===== src/rtl/note_judge_pkg.sv =====
// Shared types and constants for the note judging slice: judgment codes,
// screen geometry, lane indices and small arithmetic helpers.
package note_judge_pkg;

    localparam int POS_W    = 11;
    localparam int SCREEN_H = 1080;
    localparam int NOTE_H   = 50;

    // Column indices, matching the {R,D,U,L} bit order of active/btn/clear.
    localparam int COL_L = 0;
    localparam int COL_U = 1;
    localparam int COL_D = 2;
    localparam int COL_R = 3;

    typedef enum logic [1:0] {
        J_NONE    = 2'd0,
        J_PERFECT = 2'd1,
        J_GOOD    = 2'd2,
        J_MISS    = 2'd3
    } judge_t;

    // Unsigned distance between two positions.
    function automatic logic [POS_W-1:0] abs_diff(input logic [POS_W-1:0] a,
                                                  input logic [POS_W-1:0] b);
        return (a >= b) ? (a - b) : (b - a);
    endfunction

    // Number of set bits in a lane vector.
    function automatic logic [2:0] popcount4(input logic [3:0] v);
        logic [2:0] n;
        n = 3'd0;
        for (int i = 0; i < 4; i++) begin
            n = n + {2'b00, v[i]};
        end
        return n;
    endfunction

endpackage


===== src/rtl/note_judge_if.sv =====
// Bundle between the gameplay/column stage, the pads and the judge.
// master drives note positions, pads and strobes; slave is the judge.
interface note_judge_if;
    import note_judge_pkg::*;

    logic             frame;
    logic             start;
    logic [POS_W-1:0] pos_l;
    logic [POS_W-1:0] pos_u;
    logic [POS_W-1:0] pos_d;
    logic [POS_W-1:0] pos_r;
    logic [3:0]       active;
    logic [3:0]       btn;
    logic [3:0]       clear;
    logic             judge_vld;
    judge_t           judge;
    logic [15:0]      score;
    logic [9:0]       combo;
    logic [9:0]       max_combo;

    modport master (
        output frame, start, pos_l, pos_u, pos_d, pos_r, active, btn,
        input  clear, judge_vld, judge, score, combo, max_combo
    );

    modport slave (
        input  frame, start, pos_l, pos_u, pos_d, pos_r, active, btn,
        output clear, judge_vld, judge, score, combo, max_combo
    );

endinterface


===== src/rtl/note_judge_lane.sv =====
// One column of the judge: pad synchronizer and rise detector, distance to
// the target line, armed flag and the registered clear pulse. The one-hot
// perfect/good/miss outputs are combinational and registered by the top.
module note_judge_lane
    import note_judge_pkg::*;
#(
    parameter int TARGET_Y    = 900,
    parameter int PERFECT_WIN = 16,
    parameter int GOOD_WIN    = 48
) (
    input  logic             clk,
    input  logic             rst,
    input  logic             frame,
    input  logic             active,
    input  logic             btn,
    input  logic [POS_W-1:0] pos,
    output logic             perfect,
    output logic             good,
    output logic             miss,
    output logic             clear
);

    localparam logic [POS_W-1:0] TGT_L  = POS_W'(TARGET_Y);
    localparam logic [POS_W-1:0] PWIN_L = POS_W'(PERFECT_WIN);
    localparam logic [POS_W-1:0] GWIN_L = POS_W'(GOOD_WIN);
    localparam logic [POS_W-1:0] LATE_L = POS_W'(TARGET_Y + GOOD_WIN);

    logic             sync1_r;
    logic             sync2_r;
    logic             sync3_r;
    logic             armed_r;
    logic             clear_r;
    logic             press_s;
    logic [POS_W-1:0] dist_s;
    logic             hit_s;
    logic             late_s;
    logic             perfect_s;
    logic             good_s;
    logic             miss_s;
    logic             event_s;

    // Two-flop synchronizer on the raw pad plus one delay stage for edge detect.
    always_ff @(posedge clk or negedge rst) begin
        if (!rst) begin
            sync1_r <= 1'b0;
            sync2_r <= 1'b0;
            sync3_r <= 1'b0;
        end else begin
            sync1_r <= btn;
            sync2_r <= sync1_r;
            sync3_r <= sync2_r;
        end
    end

    // Judge a press by distance; a late note on a frame strobe is a miss.
    // A late note is always beyond the GOOD window, so a same-cycle press
    // on it is ignored and the miss wins.
    always_comb begin
        press_s   = sync2_r & ~sync3_r;
        dist_s    = abs_diff(pos, TGT_L);
        hit_s     = active & armed_r & press_s;
        late_s    = (pos > LATE_L) ? 1'b1 : 1'b0;
        perfect_s = hit_s & (dist_s <= PWIN_L);
        good_s    = hit_s & (dist_s > PWIN_L) & (dist_s <= GWIN_L);
        miss_s    = frame & active & armed_r & late_s;
        event_s   = perfect_s | good_s | miss_s;
    end

    // Lane disarms once its note is judged and re-arms whenever the column is empty.
    always_ff @(posedge clk or negedge rst) begin
        if (!rst) begin
            armed_r <= 1'b1;
            clear_r <= 1'b0;
        end else begin
            clear_r <= event_s;
            if (!active) begin
                armed_r <= 1'b1;
            end else if (event_s) begin
                armed_r <= 1'b0;
            end else begin
                armed_r <= armed_r;
            end
        end
    end

    assign perfect = perfect_s;
    assign good    = good_s;
    assign miss    = miss_s;
    assign clear   = clear_r;

endmodule


===== src/rtl/note_judge.sv =====
// Note judge top: four lanes in parallel, per-cycle judgment counts,
// saturating score and combo, max combo tracking and the judge register.
module note_judge
    import note_judge_pkg::*;
#(
    parameter int TARGET_Y    = 900,
    parameter int PERFECT_WIN = 16,
    parameter int GOOD_WIN    = 48,
    parameter int PTS_PERFECT = 3,
    parameter int PTS_GOOD    = 1
) (
    input  logic       clk,
    input  logic       rst,
    note_judge_if.slave bus
);

    localparam logic [16:0] PTS_P_L   = 17'(PTS_PERFECT);
    localparam logic [16:0] PTS_G_L   = 17'(PTS_GOOD);
    localparam logic [10:0] COMBO_MAX = 11'd1023;

    logic [POS_W-1:0] pos_s [4];
    logic [3:0]       perfect_s;
    logic [3:0]       good_s;
    logic [3:0]       miss_s;
    logic [3:0]       clear_s;
    logic [2:0]       n_p_s;
    logic [2:0]       n_g_s;
    logic [2:0]       n_m_s;
    logic             any_s;
    logic [16:0]      score_sum_s;
    logic [15:0]      score_nxt_s;
    logic [10:0]      combo_base_s;
    logic [10:0]      combo_sum_s;
    logic [9:0]       combo_nxt_s;
    logic [9:0]       max_nxt_s;
    judge_t           judge_nxt_s;

    logic [15:0]      score_r;
    logic [9:0]       combo_r;
    logic [9:0]       max_combo_r;
    judge_t           judge_r;
    logic             judge_vld_r;

    assign pos_s[COL_L] = bus.pos_l;
    assign pos_s[COL_U] = bus.pos_u;
    assign pos_s[COL_D] = bus.pos_d;
    assign pos_s[COL_R] = bus.pos_r;

    for (genvar c = 0; c < 4; c++) begin : g_lane
        note_judge_lane #(
            .TARGET_Y    (TARGET_Y),
            .PERFECT_WIN (PERFECT_WIN),
            .GOOD_WIN    (GOOD_WIN)
        ) u_lane (
            .clk     (clk),
            .rst     (rst),
            .frame   (bus.frame),
            .active  (bus.active[c]),
            .btn     (bus.btn[c]),
            .pos     (pos_s[c]),
            .perfect (perfect_s[c]),
            .good    (good_s[c]),
            .miss    (miss_s[c]),
            .clear   (clear_s[c])
        );
    end

    // Aggregate lane results into next score, combo, max combo and judgment.
    always_comb begin
        n_p_s        = popcount4(perfect_s);
        n_g_s        = popcount4(good_s);
        n_m_s        = popcount4(miss_s);
        any_s        = |{perfect_s, good_s, miss_s};
        score_sum_s  = {1'b0, score_r} + (17'(n_p_s) * PTS_P_L) + (17'(n_g_s) * PTS_G_L);
        score_nxt_s  = score_sum_s[16] ? 16'hFFFF : score_sum_s[15:0];
        combo_base_s = (n_m_s != 3'd0) ? 11'd0 : {1'b0, combo_r};
        combo_sum_s  = combo_base_s + 11'(n_p_s) + 11'(n_g_s);
        combo_nxt_s  = (combo_sum_s > COMBO_MAX) ? 10'd1023 : combo_sum_s[9:0];
        max_nxt_s    = (combo_nxt_s > max_combo_r) ? combo_nxt_s : max_combo_r;
        if (n_m_s != 3'd0) begin
            judge_nxt_s = J_MISS;
        end else if (n_g_s != 3'd0) begin
            judge_nxt_s = J_GOOD;
        end else begin
            judge_nxt_s = J_PERFECT;
        end
    end

    // Score/combo state; start wipes the song totals and outranks same-cycle judgments.
    always_ff @(posedge clk or negedge rst) begin
        if (!rst) begin
            score_r     <= 16'd0;
            combo_r     <= 10'd0;
            max_combo_r <= 10'd0;
            judge_r     <= J_NONE;
            judge_vld_r <= 1'b0;
        end else if (bus.start) begin
            score_r     <= 16'd0;
            combo_r     <= 10'd0;
            max_combo_r <= 10'd0;
            judge_r     <= J_NONE;
            judge_vld_r <= 1'b0;
        end else if (any_s) begin
            score_r     <= score_nxt_s;
            combo_r     <= combo_nxt_s;
            max_combo_r <= max_nxt_s;
            judge_r     <= judge_nxt_s;
            judge_vld_r <= 1'b1;
        end else begin
            judge_vld_r <= 1'b0;
        end
    end

    assign bus.clear     = clear_s;
    assign bus.judge_vld = judge_vld_r;
    assign bus.judge     = judge_r;
    assign bus.score     = score_r;
    assign bus.combo     = combo_r;
    assign bus.max_combo = max_combo_r;

endmodule

===== src/flat_wrapper.sv =====
// flat-port wrapper written by rule: the top's interface ports become plain ports
module note_judge_flat import note_judge_pkg::*;
#(
    parameter int TARGET_Y    = 900,
    parameter int PERFECT_WIN = 16,
    parameter int GOOD_WIN    = 48,
    parameter int PTS_PERFECT = 3,
    parameter int PTS_GOOD    = 1
)
  (clk, rst, bus_frame, bus_start, bus_pos_l, bus_pos_u, bus_pos_d, bus_pos_r, bus_active, bus_btn, bus_clear, bus_judge_vld, bus_judge, bus_score, bus_combo, bus_max_combo);
  note_judge_if bus_i ();
  input  logic clk;
  input  logic rst;
  input wire logic [$bits(bus_i.frame)-1:0] bus_frame;
  input wire logic [$bits(bus_i.start)-1:0] bus_start;
  input wire logic [$bits(bus_i.pos_l)-1:0] bus_pos_l;
  input wire logic [$bits(bus_i.pos_u)-1:0] bus_pos_u;
  input wire logic [$bits(bus_i.pos_d)-1:0] bus_pos_d;
  input wire logic [$bits(bus_i.pos_r)-1:0] bus_pos_r;
  input wire logic [$bits(bus_i.active)-1:0] bus_active;
  input wire logic [$bits(bus_i.btn)-1:0] bus_btn;
  output wire logic [$bits(bus_i.clear)-1:0] bus_clear;
  output wire logic [$bits(bus_i.judge_vld)-1:0] bus_judge_vld;
  output wire logic [$bits(bus_i.judge)-1:0] bus_judge;
  output wire logic [$bits(bus_i.score)-1:0] bus_score;
  output wire logic [$bits(bus_i.combo)-1:0] bus_combo;
  output wire logic [$bits(bus_i.max_combo)-1:0] bus_max_combo;
  assign bus_i.frame = bus_frame;
  assign bus_i.start = bus_start;
  assign bus_i.pos_l = bus_pos_l;
  assign bus_i.pos_u = bus_pos_u;
  assign bus_i.pos_d = bus_pos_d;
  assign bus_i.pos_r = bus_pos_r;
  assign bus_i.active = bus_active;
  assign bus_i.btn = bus_btn;
  assign bus_clear = bus_i.clear;
  assign bus_judge_vld = bus_i.judge_vld;
  assign bus_judge = bus_i.judge;
  assign bus_score = bus_i.score;
  assign bus_combo = bus_i.combo;
  assign bus_max_combo = bus_i.max_combo;
  note_judge #(.TARGET_Y(TARGET_Y), .PERFECT_WIN(PERFECT_WIN), .GOOD_WIN(GOOD_WIN), .PTS_PERFECT(PTS_PERFECT), .PTS_GOOD(PTS_GOOD)) u_core (.clk(clk), .rst(rst), .bus(bus_i));
endmodule

===== config.mk =====
export PLATFORM = ihp-sg13g2
export DESIGN_NAME = note_judge_flat
export DESIGN_NICKNAME = d
export VERILOG_FILES = /design/src/rtl/note_judge_pkg.sv /design/src/rtl/note_judge_if.sv /design/src/rtl/note_judge_lane.sv /design/src/rtl/note_judge.sv /design/src/flat_wrapper.sv
export SDC_FILE = /design/constraint.sdc
export NUM_CORES = 1
export LEC_CHECK = 0
export BUFFER_PORTS_ARGS = -buffer_cell sg13g2_buf_2
export CORE_MARGIN = 17
export CORE_UTILIZATION = 55
export DETAILED_ROUTE_END_ITERATION = 7
export PLACE_DENSITY = 0.78
export SLEW_MARGIN = 20
export SYNTH_ARGS = -nofsm -noshare
export SYNTH_HDL_FRONTEND = slang
export SYNTH_SLANG_ARGS = --single-unit

===== constraint.sdc =====
create_clock -name clk -period 8.5 [get_ports clk]
set_clock_uncertainty 0.15 [all_clocks]
set_input_delay 1.275 -clock clk [delete_from_list [all_inputs] [get_ports clk]]
set_output_delay 1.275 -clock clk [all_outputs]
set_load 0.1 [all_outputs]

Word level (Yosys, flattened, before mapping)
Index checks and enable logic that the tools add are counted.
{"block": "classes", "div_mod_pow": 0, "muxes": 32, "magnitude_cmp": 22, "n_addsub": 21, "n_reduce_logical": 6, "multipliers": 1, "eq_ne": 4, "shift": 0, "bitwise_logic": 48}
{"cell": "2-to-1 mux 10 bit", "count": 7}
{"cell": "> comparator 11 x 10 -> 1 bit (second input constant)", "count": 5}
{"cell": "2-to-1 mux 16 bit", "count": 3}
{"cell": ">= comparator 11 x 10 -> 1 bit (second input constant)", "count": 4}
{"cell": "> comparator 11 x 5 -> 1 bit (second input constant)", "count": 4}
{"cell": "less-or-equal comparator 11 x 5 -> 1 bit (second input constant)", "count": 4}
{"cell": "less-or-equal comparator 11 x 6 -> 1 bit (second input constant)", "count": 4}
{"cell": "2-to-1 mux 11 bit", "count": 4}
{"cell": "subtractor 10 x 11 -> 11 bit (first input constant)", "count": 4}
{"cell": "subtractor 11 x 10 -> 11 bit (second input constant)", "count": 4}
{"cell": "bitwise AND 1 bit", "count": 36}
{"cell": "adder 11 x 3 -> 11 bit", "count": 2}
{"cell": "adder 3 x 1 -> 3 bit", "count": 6}
{"cell": "adder 16 x 5 -> 17 bit", "count": 1}
{"cell": "adder 17 x 3 -> 17 bit", "count": 1}
{"cell": "2-to-1 mux 1 bit", "count": 14}
{"cell": "OR reduction 12 bit", "count": 1}
{"cell": "> comparator 10 bit", "count": 1}
{"cell": "2-to-1 mux 2 bit", "count": 4}
{"cell": "inequality test 2 x 1 -> 1 bit (second input constant)", "count": 4}
{"cell": "OR 1 bit", "count": 8}
{"cell": "adder 1 x 1 -> 2 bit", "count": 3}
{"cell": "nonzero test 3 bit", "count": 2}
{"cell": "multiplier 3 x 2 -> 5 bit (second input constant)", "count": 1}
{"cell": "3 further kinds", "count": 7}
{"block": "totals", "reg_bits": 59, "word_cells": 159, "ramBits": 0, "output_inout_bits": 43, "memories": 0, "rom_bits": 0, "latch_bits": 0}

Longest topological paths before layout
Gate-level depths: netlist (run 1).
{"block": "logic_depth", "depth_word": 16, "mapped_depth": 23, "ltp_nobuf": 18}

By module
From an unflattened synthesis (run 1), not the netlist that was laid out.
{"block": "unflattened", "hier_cells": 678, "hier_area_um2": 9182.0}
{"module": "note_judge", "cells_each": 454, "n_inst": 1, "area_per_inst_um2": 6213.9, "seq_area_each_um2": 1910.6}
{"module": "note_judge_lane", "cells_each": 56, "n_inst": 4, "area_per_inst_um2": 742.0, "seq_area_each_um2": 244.9}

Least setup slack after synthesis (run 1)
OpenSTA, ideal clock, no wires.
{"block": "synth_timing", "path_kind": "input-to-reg", "start": "input port bus_pos_u[4]", "end": "register u_core.max_combo_r[9] (netlist: u_core.bus.max_combo[9])", "setup_time_ns": 0.127, "stages": 23, "arrival_time_ns": 3.946, "t_required_ns": 8.223, "slack_ns": 4.277, "path_cell_list": "buf_2 -> or4_1 -> a21oi_1 -> o21ai_1 -> buf_1 -> a21oi_1 -> xor2_1 -> and3_1 -> or3_1 -> buf_1 -> a21oi_2 -> or4_1 -> nand4_1 -> and4_1 -> buf_2 -> xor2_1 -> nand3_1 -> nor4_2 -> a21oi_1 -> o21ai_1 -> buf_4 -> a21o_1 -> nand3_1"}
{"block": "synth_between", "elab_chain_len": 15}
{"element": "start, declared", "line": "flat_wrapper.sv:17", "source": "input wire logic [$bits(bus_i.pos_u)-1:0] bus_pos_u;"}
{"element": "parallel branches: the longest is 15 deep, another holds subtractor 10 x 11 -> 11 bit"}
{"element": "end signal, assigned", "line": "note_judge.sv:106", "source": "max_combo_r <= max_nxt_s;"}
{"element": "end, declared", "line": "note_judge.sv:40", "source": "logic [9:0] max_combo_r;"}
Several ways; the timed one is not identified. The select of a mux whose other input is x is not followed.
A chain may end at the register's enable or synchronous reset.

Worst setup path in the final report (run 1)
{"block": "layout_timing", "start": "input port bus_pos_l[7]", "end": "register u_core.max_combo_r[0] (netlist: u_core.bus.max_combo[0])"}
{"block": "layout_between", "elab_chain_len": 15}
{"element": "start, declared", "line": "flat_wrapper.sv:16", "source": "input wire logic [$bits(bus_i.pos_l)-1:0] bus_pos_l;"}
{"element": "parallel branches: the longest is 15 deep, another holds subtractor 10 x 11 -> 11 bit"}
Several ways; the timed one is not identified. The select of a mux whose other input is x is not followed.

==> results of run 1 <==
[layer usage]
metal   vias up  track usage [%]
Metal1     2862                -
Metal5        -                0
Metal4        2           0.6743
Metal3      270            16.18
Metal2     2591            26.99
[flip-flops by register name (all words and copies together), names as in the netlist]
register,flops
u_core.g_lane.u_lane.sync1_r,4
u_core.bus.judge_vld,1
u_core.bus.judge,2
u_core.bus.combo,10
u_core.bus.score,16
u_core.g_lane.u_lane.sync2_r,4
u_core.g_lane.u_lane.armed_r,4
u_core.g_lane.u_lane.sync3_r,4
u_core.g_lane.u_lane.clear,4
u_core.bus.max_combo,10
[layout by cell type, fill, tap and decap left out, drive strengths merged, types with 8 or more instances in the layout]
cell type / Yosys / final
a21o: 41 / 41
nor4: 17 / 17
buf: 52 / 146
xor2: 9 / 9
nand2: 60 / 60
a21oi: 51 / 51
and4: 11 / 11
and2: 27 / 27
a22oi: 19 / 19
nand3b: 12 / 12
a221oi: 17 / 17
nand2b: 16 / 16
or3: 8 / 8
nor2: 50 / 50
or2: 17 / 17
and3: 14 / 14
or4: 9 / 9
nand3: 49 / 49
inv: 34 / 39
nand4: 25 / 25
nor2b: 15 / 15
nor3: 28 / 28
o21ai: 67 / 67
dfrbpq: 59 / 59
xnor2: 15 / 15
[cell type report]
class / instances / area [um2] / share of cell area [%]
sequential: 59 / 2890 / 27.37
multi-input combinational: 583 / 5953 / 56.37
clock inverter: 5 / 27.22 / 0.2577
timing repair buffer: 129 / 1114 / 10.55
inverter: 34 / 185.1 / 1.752
clock buffer: 17 / 391.9 / 3.711
[cell families after synthesis]
family,count (synthesis)
xor gates and xnor gates,24
muxes,6
DFF,59
and+or+nand+nor,358
buffers and inverters,86
AOI/OAI and AO/OA,195
[power breakdown]
part | switching, mW | internal, mW
combinational | 0.0534 | 0.0260
sequential | 0.00176 | 0.381
clock | 0.0865 | 0.143
[metrics by stage]
step / setup slack, ns / instances / utilization (%) / cell area [um2]
6_report: 3.467 / 827 / 62.71 / 10560
5_1_grt: 3.231 / 827 / 62.71 / 10560
4_1_cts: 3.599 / 827 / 62.71 / 10560
3_5_place_dp: 3.281 / 805 / 60.22 / 10140
3_3_place_gp: 3.496 / 805 / 60.22 / 10140
2_1_floorplan: 4.277 / 728 / - / 9495
[worst min path at each step]
stage	endpoint	cells past startpoint	startpoint	slack, ns
floorplan	u_core.g_lane[0].u_lane.sync2_r	0	u_core.g_lane[0].u_lane.sync1_r	0.03
global placement	u_core.g_lane[0].u_lane.sync2_r	0	u_core.g_lane[0].u_lane.sync1_r	0.04
detailed placement	u_core.g_lane[1].u_lane.sync2_r	0	u_core.g_lane[1].u_lane.sync1_r	0.03
CTS	u_core.g_lane[3].u_lane.sync2_r	0	u_core.g_lane[3].u_lane.sync1_r	0.04
global route	u_core.g_lane[0].u_lane.sync2_r	0	u_core.g_lane[0].u_lane.sync1_r	0.05
finish	u_core.g_lane[3].u_lane.sync2_r	0	u_core.g_lane[3].u_lane.sync1_r	0.04
==> results.yml, run 1 <==
outcome:
  outcome: "finished, violations left"
  violations: "fanout limit"
clock_network:
  cts_hold_buf: 0
  clockBufferDepth: 2
  cts_setup_buffers: 0
  root_buffer: "buf_4"
  clkSinkCount: 59
  cts_resized: 0
  clkLatencyLatePin_ns: 0.33
  cts_buffers: 17
  cts.htree.levels: 4
  cts_tree: "built"
  clkSlewWorstSetupHoldPaths_ns: 0.04
worst_setup_path:
  critPathCaptureType: "flip-flop"
  critical-path-max-stage-delay_ns: 0.40
  r2r_cells: 20
  r2r_end: "u_core.bus.max_combo[0]"
  path_cells: "buf_2, nand3_1, a221oi_1, o21ai_1, a221oi_1, and3_1, nor3_1, or4_1, o21ai_1, a21oi_2, nor4_2, o21ai_1, nand2_1, nor3_1, o21ai_1, a22oi_1, a221oi_1, buf_1, buf_1, a21o_1, nand3_1"
  cp.depth: 21
  r2r-start: "u_core.g_lane[2].u_lane.armed_r"
  worstPathRequired_ns: 8.55
  crit_path_top_delay_cell: "a221oi_1"
  crit_arrival_ns: 5.09
  r2r_setup_slack_ns: 4.35
  worst_path_most_repeated_cell: "o21ai_1"
  critPathLaunch: "bus_pos_l[7]"
  endpoint: "u_core.bus.max_combo[0]"
  path_class: "primary input to flip-flop"
  critPathMaxFanout: 8
  path_buf_inv: 3
  crit_family: "compound AO/OA/AOI/OAI gates"
  worstSetupStartpointType: "primary input"
logic_synthesis:
  synth_top_flop_cell: "dfrbpq_1"
  synth_cells: 728
  yosys.area_share.simple_pct: 36.10
  synth.most_common_cell: "o21ai_1"
  synthTopCellsByArea: "dfrbpq_1, o21ai_1, a21o_1"
  synth.area.mux_share_pct: 1.147
  ys_top_cells_by_count: "o21ai_1, dfrbpq_1, nand2_1"
  synth_area_leader_cell: "dfrbpq_1"
  synth_area_um2: 9495
  yosysTopAreaCellShare_pct: 30.44
  synth_comb_area_leader: "simple AND/OR/NAND/NOR gates"
  ys_warn_count: 1
  syn-num-nets: 784
  ys_ff_latch: 59
  synth_xor_xnor_area_share_pct: 3.669
  yosysSeqAreaShare_pct: 30.44
  syn_area_per_cell_um2: 13.04
  synth_cell_type_count: 36
  synth_compound_gate_area_share_pct: 21.78
detailed_routing:
  ant_nets: 0
  dr.pass1.iters: 5
  via_per_inst: 6.923
  top_layer_used: "Metal5"
  wl_um: 21280
  wl_metal2_um: 10610
  wl_metal3_um: 9274
  wl_per_cell_um: 25.73
  drc: 0
  drt_iter0_drc: 370
  wl_metal4_um: 1381
  vias: 5725
timing:
  slew_violations: 0
  fin_hold_ws_ns: 0.03873
  timing.fmax_mhz: 198.7
  tns_ns: 0
  tightest_slew_ns: 0.5102
  period_share_pct: 59.21
  rsz0062_at_grt: "no"
  hold_viol: 0
  setup_viol: 0
  slew-limit-headroom_pct: 79.65
  period_needed_ns: 5.033
  drv_fanout: 1
cells_and_area:
  nets: 880
  drive_gt1_share_pct: 15.84
  antenna_cells: 0
  fillers: 940
  synthToLayoutAreaGrowth_pct: 11.24
power:
  power.total_uw: 692.2
  power_leakage_nw: 437.5
  powerDensity_nw_per_um2: 65.54
  ir_worst_vdd_uv: 1097
floorplan:
  n_tap_cell: 0
  dieHeight_um: 165.4
  die_x_um: 165.4
  coreArea_um2: 16840
  ios: 99
  num_rows: 34
  start_util_pct: 56.38
  die_area_um2: 27350
placement:
  hpwl_um: 17020
  port_buffers: 98
  gp_congestion: 0.5231
global_routing:
  grt_pass1_wl_um: 34420
  antenna_found_initial: 0
  grtUsageTotal_pct: 10.64
  overflow: 0
  grt_max_degree: 17
  grt_pass1_vias: 5599
job:
  maxCapViolCount: 0
hold_path:
  min_path_type: "flip-flop to flip-flop"
Note: power is estimated with default switching activity, not from simulation.
==> run 2: changes to the inputs <==
ABC_AREA = 1   (was not set)
PLACE_DENSITY = 0.8   (was 0.78)
clock period = 5.1 ns   (was 8.5 ns; I/O delays follow)
==> results.yml, run 2 <==
outcome:
  outcome: "finished, violations left"
  violations: "fanout limit"
placement:
  hpwl_um: 13060
  gp_congestion: 0.5302
  place_area_um2: 8707
  port_buffers: 98
  dp.cells: 725
global_routing:
  antenna_found_initial: 0
  grt_pass1_wl_um: 25770
  grt_pass1_vias: 4357
  grtUsageTotal_pct: 9.389
  grt_max_degree: 17
  overflow: 0
cells_and_area:
  mostFrequentLayoutCells: "nand2_1, buf_2, inv_1, nor2_1, dfrbpq_1"
  nets: 800
  final_util_pct: 65.69
  fillers: 771
  multi_input_area_um2: 4409
  antenna_cells: 0
  regArea_um2: 2890
  synthToLayoutAreaGrowth_pct: 16.65
  instances_no_fill: 747
  largest_reg_flops: 16
  final_common_cell: "nand2_1"
  stdcell_area_um2: 9126
  drive_gt1_share_pct: 21.82
clock_network:
  cts.htree.levels: 4
  clkSlewWorstSetupHoldPaths_ns: 0.03
  root_buffer: "buf_4"
  cts_setup_buffers: 0
  cts_buffers: 17
  cts_resized: 0
  clockBufferDepth: 2
  clkSinkCount: 59
  cts_hold_buf: 0
  clkLatencyLatePin_ns: 0.33
  cts_tree: "built"
timing:
  tightest_slew_ns: 0.3752
  setup_viol: 0
  timing.fmax_mhz: 216.3
  hold_viol: 0
  period_needed_ns: 4.624
  fin_hold_ws_ns: 0.04104
  slew-limit-headroom_pct: 85.04
  slew_violations: 0
  rsz0062_at_grt: "no"
  tns_ns: 0
  drv_fanout: 1
  period_share_pct: 90.66
floorplan:
  dieHeight_um: 153.3
  n_tap_cell: 0
  start_util_pct: 56.31
  num_rows: 31
  die_x_um: 153.3
  ios: 99
  coreArea_um2: 13890
  die_area_um2: 23490
logic_synthesis:
  synth_cells: 621
  syn-num-nets: 677
  ys_ff_latch: 59
  synthTopCellsByArea: "dfrbpq_1, nand2_1, xnor2_1"
  ys_warn_count: 1
  synth_cell_type_count: 31
  yosysSeqAreaShare_pct: 36.94
  syn_area_per_cell_um2: 12.60
  synth_area_leader_cell: "dfrbpq_1"
  synth.most_common_cell: "nand2_1"
  synth_area_um2: 7824
  yosysTopAreaCellShare_pct: 36.94
  ys_top_cells_by_count: "nand2_1, inv_1, nor2_1"
  synth_top_flop_cell: "dfrbpq_1"
power:
  power_leakage_nw: 340.7
  powerDensity_nw_per_um2: 123.9
  ir_worst_vdd_uv: 3699
detailed_routing:
  ant_nets: 0
  wl_metal3_um: 6301
  drt_iter0_drc: 244
  wl_per_cell_um: 21.05
  wl_um: 15730
  drc: 0
  wl_metal4_um: 517
  wl_metal2_um: 8895
  via_per_inst: 5.783
  dr.pass1.iters: 4
  vias: 4320
worst_setup_path:
  path_buf_inv: 5
  worstPathRequired_ns: 5.16
  worst_path_most_repeated_cell: "nand2_1"
  critPathMaxFanout: 8
  critical-path-max-stage-delay_ns: 0.29
  crit_family: "simple AND/OR/NAND/NOR gates"
  worstSetupStartpointType: "primary input"
  crit_arrival_ns: 4.69
  path_class: "primary input to flip-flop"
  crit_path_top_delay_cell: "nand3_1"
  critPathCaptureType: "flip-flop"
job:
  maxCapViolCount: 0
hold_path:
  min_path_type: "flip-flop to flip-flop"
run 2: report_power, final:
group	total, mW	switching, mW	internal (mW)
registers	0.639	0.00302	0.636
clock network	0.378	0.139	0.239
logic	0.114	0.0765	0.0371
total	1.13	0.219	0.912
run 2: final timing paths:
| check | slack (ns) | startpoint | endpoint | cells after the start |
|---|---|---|---|---|
| worst max-delay path | 0.48 | bus_pos_r[3] | u_core.bus.max_combo[3] | 43 |
| min in group asynchronous | 0.50 | rst | u_core.bus.max_combo[4] | 1 |
| worst min-delay path | 0.04 | u_core.g_lane[3].u_lane.sync1_r | u_core.g_lane[3].u_lane.sync2_r | 0 |
| worst max register to register | 0.97 | u_core.g_lane[0].u_lane.sync2_r | u_core.bus.max_combo[3] | 37 |
| worst min register to register | 0.04 | u_core.g_lane[3].u_lane.sync1_r | u_core.g_lane[3].u_lane.sync2_r | 0 |
| max in group asynchronous | 3.52 | rst | u_core.g_lane[2].u_lane.sync2_r | 4 |
run 2: through the flow:
step / power [mW] / setup WS (ns)
2_1_floorplan: 0.7175 / 0.9651
3_3_place_gp: 0.7539 / 0.4960
3_5_place_dp: 0.7577 / 0.2038
4_1_cts: 1.138 / 0.5337
5_1_grt: 1.175 / 0.0001346
6_report: 1.131 / 0.4764
run 2: per-layer routing:
metal / track usage (%) / vias to the layer above / share of wire, %
Metal5: 0 / - / 0.070
Metal4: 0.1944 / 2 / 3.3
Metal3: 13.55 / 115 / 40
Metal2: 25.25 / 1922 / 57
Metal1: - / 2281 / -
run 2: cell type report:
| cell class | count | area share [%] |
|---|---|---|
| Clock buffer | 17 | 4.294 |
| Clock inverter | 5 | 0.2982 |
| Inverter | 70 | 4.254 |
| Multi-Input combinational cell | 480 | 48.31 |
| Sequential cell | 59 | 31.67 |
| Timing Repair Buffer | 116 | 11.17 |
run 2: cells by family (layout without fill, tap and decap cells):
group | Yosys count | after routing | synth area share (%)
compound gates | 76 | 76 | 9.276
xor+xnor | 39 | 39 | 7.236
buf+inv | 82 | 208 | 6.702
flops | 59 | 59 | 36.94
simple gates | 365 | 365 | 39.84
run 2: worst register-to-register path: cells and delay by family (launching register included):
kind / cells / stage delay (ns)
buffers and inverters: 4 / 0.44
flip-flops: 1 / 0.18
AND/OR/NAND/NOR: 30 / 2.68
XOR/XNOR: 2 / 0.40
AO/OA/AOI/OAI: 1 / 0.16
==> run 3: changes to the inputs <==
--- a/config.mk
+++ b/config.mk
@@ -13,2 +13,3 @@
 export PLACE_DENSITY = 0.8
+export RECOVER_POWER = 50
 export SLEW_MARGIN = 20
==> constraint.sdc (replaced) <==
create_clock -name clk -period 5.1 [get_ports clk]
set_clock_uncertainty 0.15 [all_clocks]
set_input_delay 0.51 -clock clk [delete_from_list [all_inputs] [get_ports clk]]
set_output_delay 0.51 -clock clk [all_outputs]
set_load 0.1 [all_outputs]
==> results.yml, run 3 (synthesis gave the netlist of run 2 again) <==
cells_and_area:
  mostFrequentLayoutCells: "nand2_1, buf_2, inv_1, nor2_1, dfrbpq_1"
  antenna_cells: 0
  final_common_cell: "nand2_1"
  final_util_pct: 65.53
  synthToLayoutAreaGrowth_pct: 16.37
  fillers: 769
  nets: 800
  drive_gt1_share_pct: 20.35
  largest_reg_flops: 16
detailed_routing:
  dr.pass1.iters: 4
  wl_metal3_um: 6217
  wl_per_cell_um: 20.96
  wl_metal4_um: 658
  wl_metal2_um: 8782
  via_per_inst: 5.746
  wl_um: 15660
  drc: 0
  ant_nets: 0
  vias: 4292
  drt_iter0_drc: 314
global_routing:
  antenna_found_initial: 0
  grt_pass1_vias: 4327
  grt_use_metal3_pct: 13.36
  overflow: 0
  use_metal4_pct: 0.2138
  use_metal2_pct: 25.14
  grt_pass1_wl_um: 25680
  grt_max_degree: 17
  grtUsageTotal_pct: 9.313
  grt.busiest_layer: "Metal2"
worst_setup_path:
  r2r_end: "u_core.bus.max_combo[0]"
  critPathCaptureType: "flip-flop"
  critical-path-max-stage-delay_ns: 0.29
  critPathMaxFanout: 8
  crit_path_top_delay_cell: "nand3_1"
  r2r_setup_slack_ns: 1.01
  worstSetupStartpointType: "primary input"
  worstPathRequired_ns: 5.16
  worst_path_most_repeated_cell: "nand2_1"
  crit_arrival_ns: 4.39
  r2r_cells: 37
  critPathLaunch: "bus_pos_r[3]"
  r2r-start: "u_core.g_lane[0].u_lane.sync2_r"
  path_class: "primary input to flip-flop"
timing:
  slew-limit-headroom_pct: 83.20
  period_needed_ns: 4.334
  tns_ns: 0
  rsz0062_at_grt: "no"
  tightest_slew_ns: 0.4213
  timing.fmax_mhz: 230.7
  setup_viol: 0
  drv_fanout: 1
  slew_violations: 0
  hold_viol: 0
  period_share_pct: 84.98
clock_network:
  root_buffer: "buf_4"
  clkLatencyLatePin_ns: 0.34
  clkSlewWorstSetupHoldPaths_ns: 0.03
  clkSinkCount: 59
  clockBufferDepth: 2
  cts_tree: "built"
  cts_buffers: 17
  cts_hold_buf: 0
  cts.htree.levels: 4
  cts_resized: 0
  cts_setup_buffers: 0
hold_path:
  holdCritStartpoint: "u_core.g_lane[3].u_lane.sync1_r"
  whs_path_depth: 0
  min_path_type: "flip-flop to flip-flop"
  holdPathEnd: "u_core.g_lane[3].u_lane.sync2_r"
power:
  pwr-share-clk_pct: 33.6
  p_int_uw: 911.0
  switchingPower_uw: 220.8
  seqPwrFrac_pct: 56.4
  powerDensity_nw_per_um2: 124.4
  ir_worst_vdd_uv: 3446
  p_sw_share_pct: 19.50
  power_leakage_nw: 340.2
  comb_power_share_pct: 9.9
floorplan:
  num_rows: 31
  dieHeight_um: 153.3
  n_tap_cell: 0
  coreArea_um2: 13890
  ios: 99
  start_util_pct: 56.31
  die_x_um: 153.3
  die_area_um2: 23490
placement:
  gp_congestion: 0.5184
  hpwl_um: 12980
  port_buffers: 98
outcome:
  violations: "fanout limit"
  outcome: "finished, violations left"
job:
  maxCapViolCount: 0
run 3: cell types whose count changed in the layout (fill, tap and decap cells not counted):
cell / change
nor2_2: -1
buf_2: -10
buf_1: +10
nor2_1: +1
run 3: per-stage QoR:
step / setup WS (ns) / hold WS, ns / instance area (um2) / cells / total power [mW]
5_1_grt: 0.2149 / 0.04303 / 9105 / 747 / 1.173
6_report: 0.7660 / 0.04274 / 9105 / 747 / 1.132
2_1_floorplan: 1.220 / 0.03358 / 7824 / 621 / 0.7175
4_1_cts: 0.8267 / 0.04226 / 9126 / 747 / 1.138
3_3_place_gp: 0.7511 / 0.03482 / 8707 / 725 / 0.7539
3_5_place_dp: 0.4953 / 0.03621 / 8707 / 725 / 0.7574
run 3: per-layer routing:
layer	share of wire (%)	up-vias
Metal3	40	125
Metal4	4.2	0
Metal2	56	1886
Metal1	-	2281
Metal5	0	-
run 3: worst max-delay path by stage:
stage | to | depth (start not counted)
final | u_core.bus.max_combo[0] | 43
after global placement | u_core.bus.max_combo[1] | 40
after global routing | u_core.bus.max_combo[1] | 39
after detailed placement | u_core.bus.max_combo[6] | 43
after CTS | u_core.bus.max_combo[0] | 43
after floorplan | u_core.bus.score[13] | 36
run 3: final cells by class:
class,count,area (um2),share of cell area [%]
multi-input combinational,480,4405,48.39
sequential,59,2890,31.75
timing repair buffer,116,1002,11.00
clock buffer,17,391.9,4.304
inverter,70,388.3,4.265
clock inverter,5,27.22,0.2989
run 3: worst max-delay path, delay by kind of cell:
family / cells / cell delay (ns)
buffers and inverters: 5 / 0.51
xor gates and xnor gates: 1 / 0.18
and+or+nand+nor: 36 / 3.01
AOI/OAI and AO/OA: 1 / 0.17
run 3: power by group through the flow:
stage	clock, mW	combinational [mW]	sequential [mW]
6_report	0.381	0.112	0.639
5_1_grt	0.410	0.124	0.639
4_1_cts	0.386	0.113	0.639
3_5_place_dp	0	0.113	0.645
3_3_place_gp	0	0.110	0.644
2_1_floorplan	0	0.0603	0.657
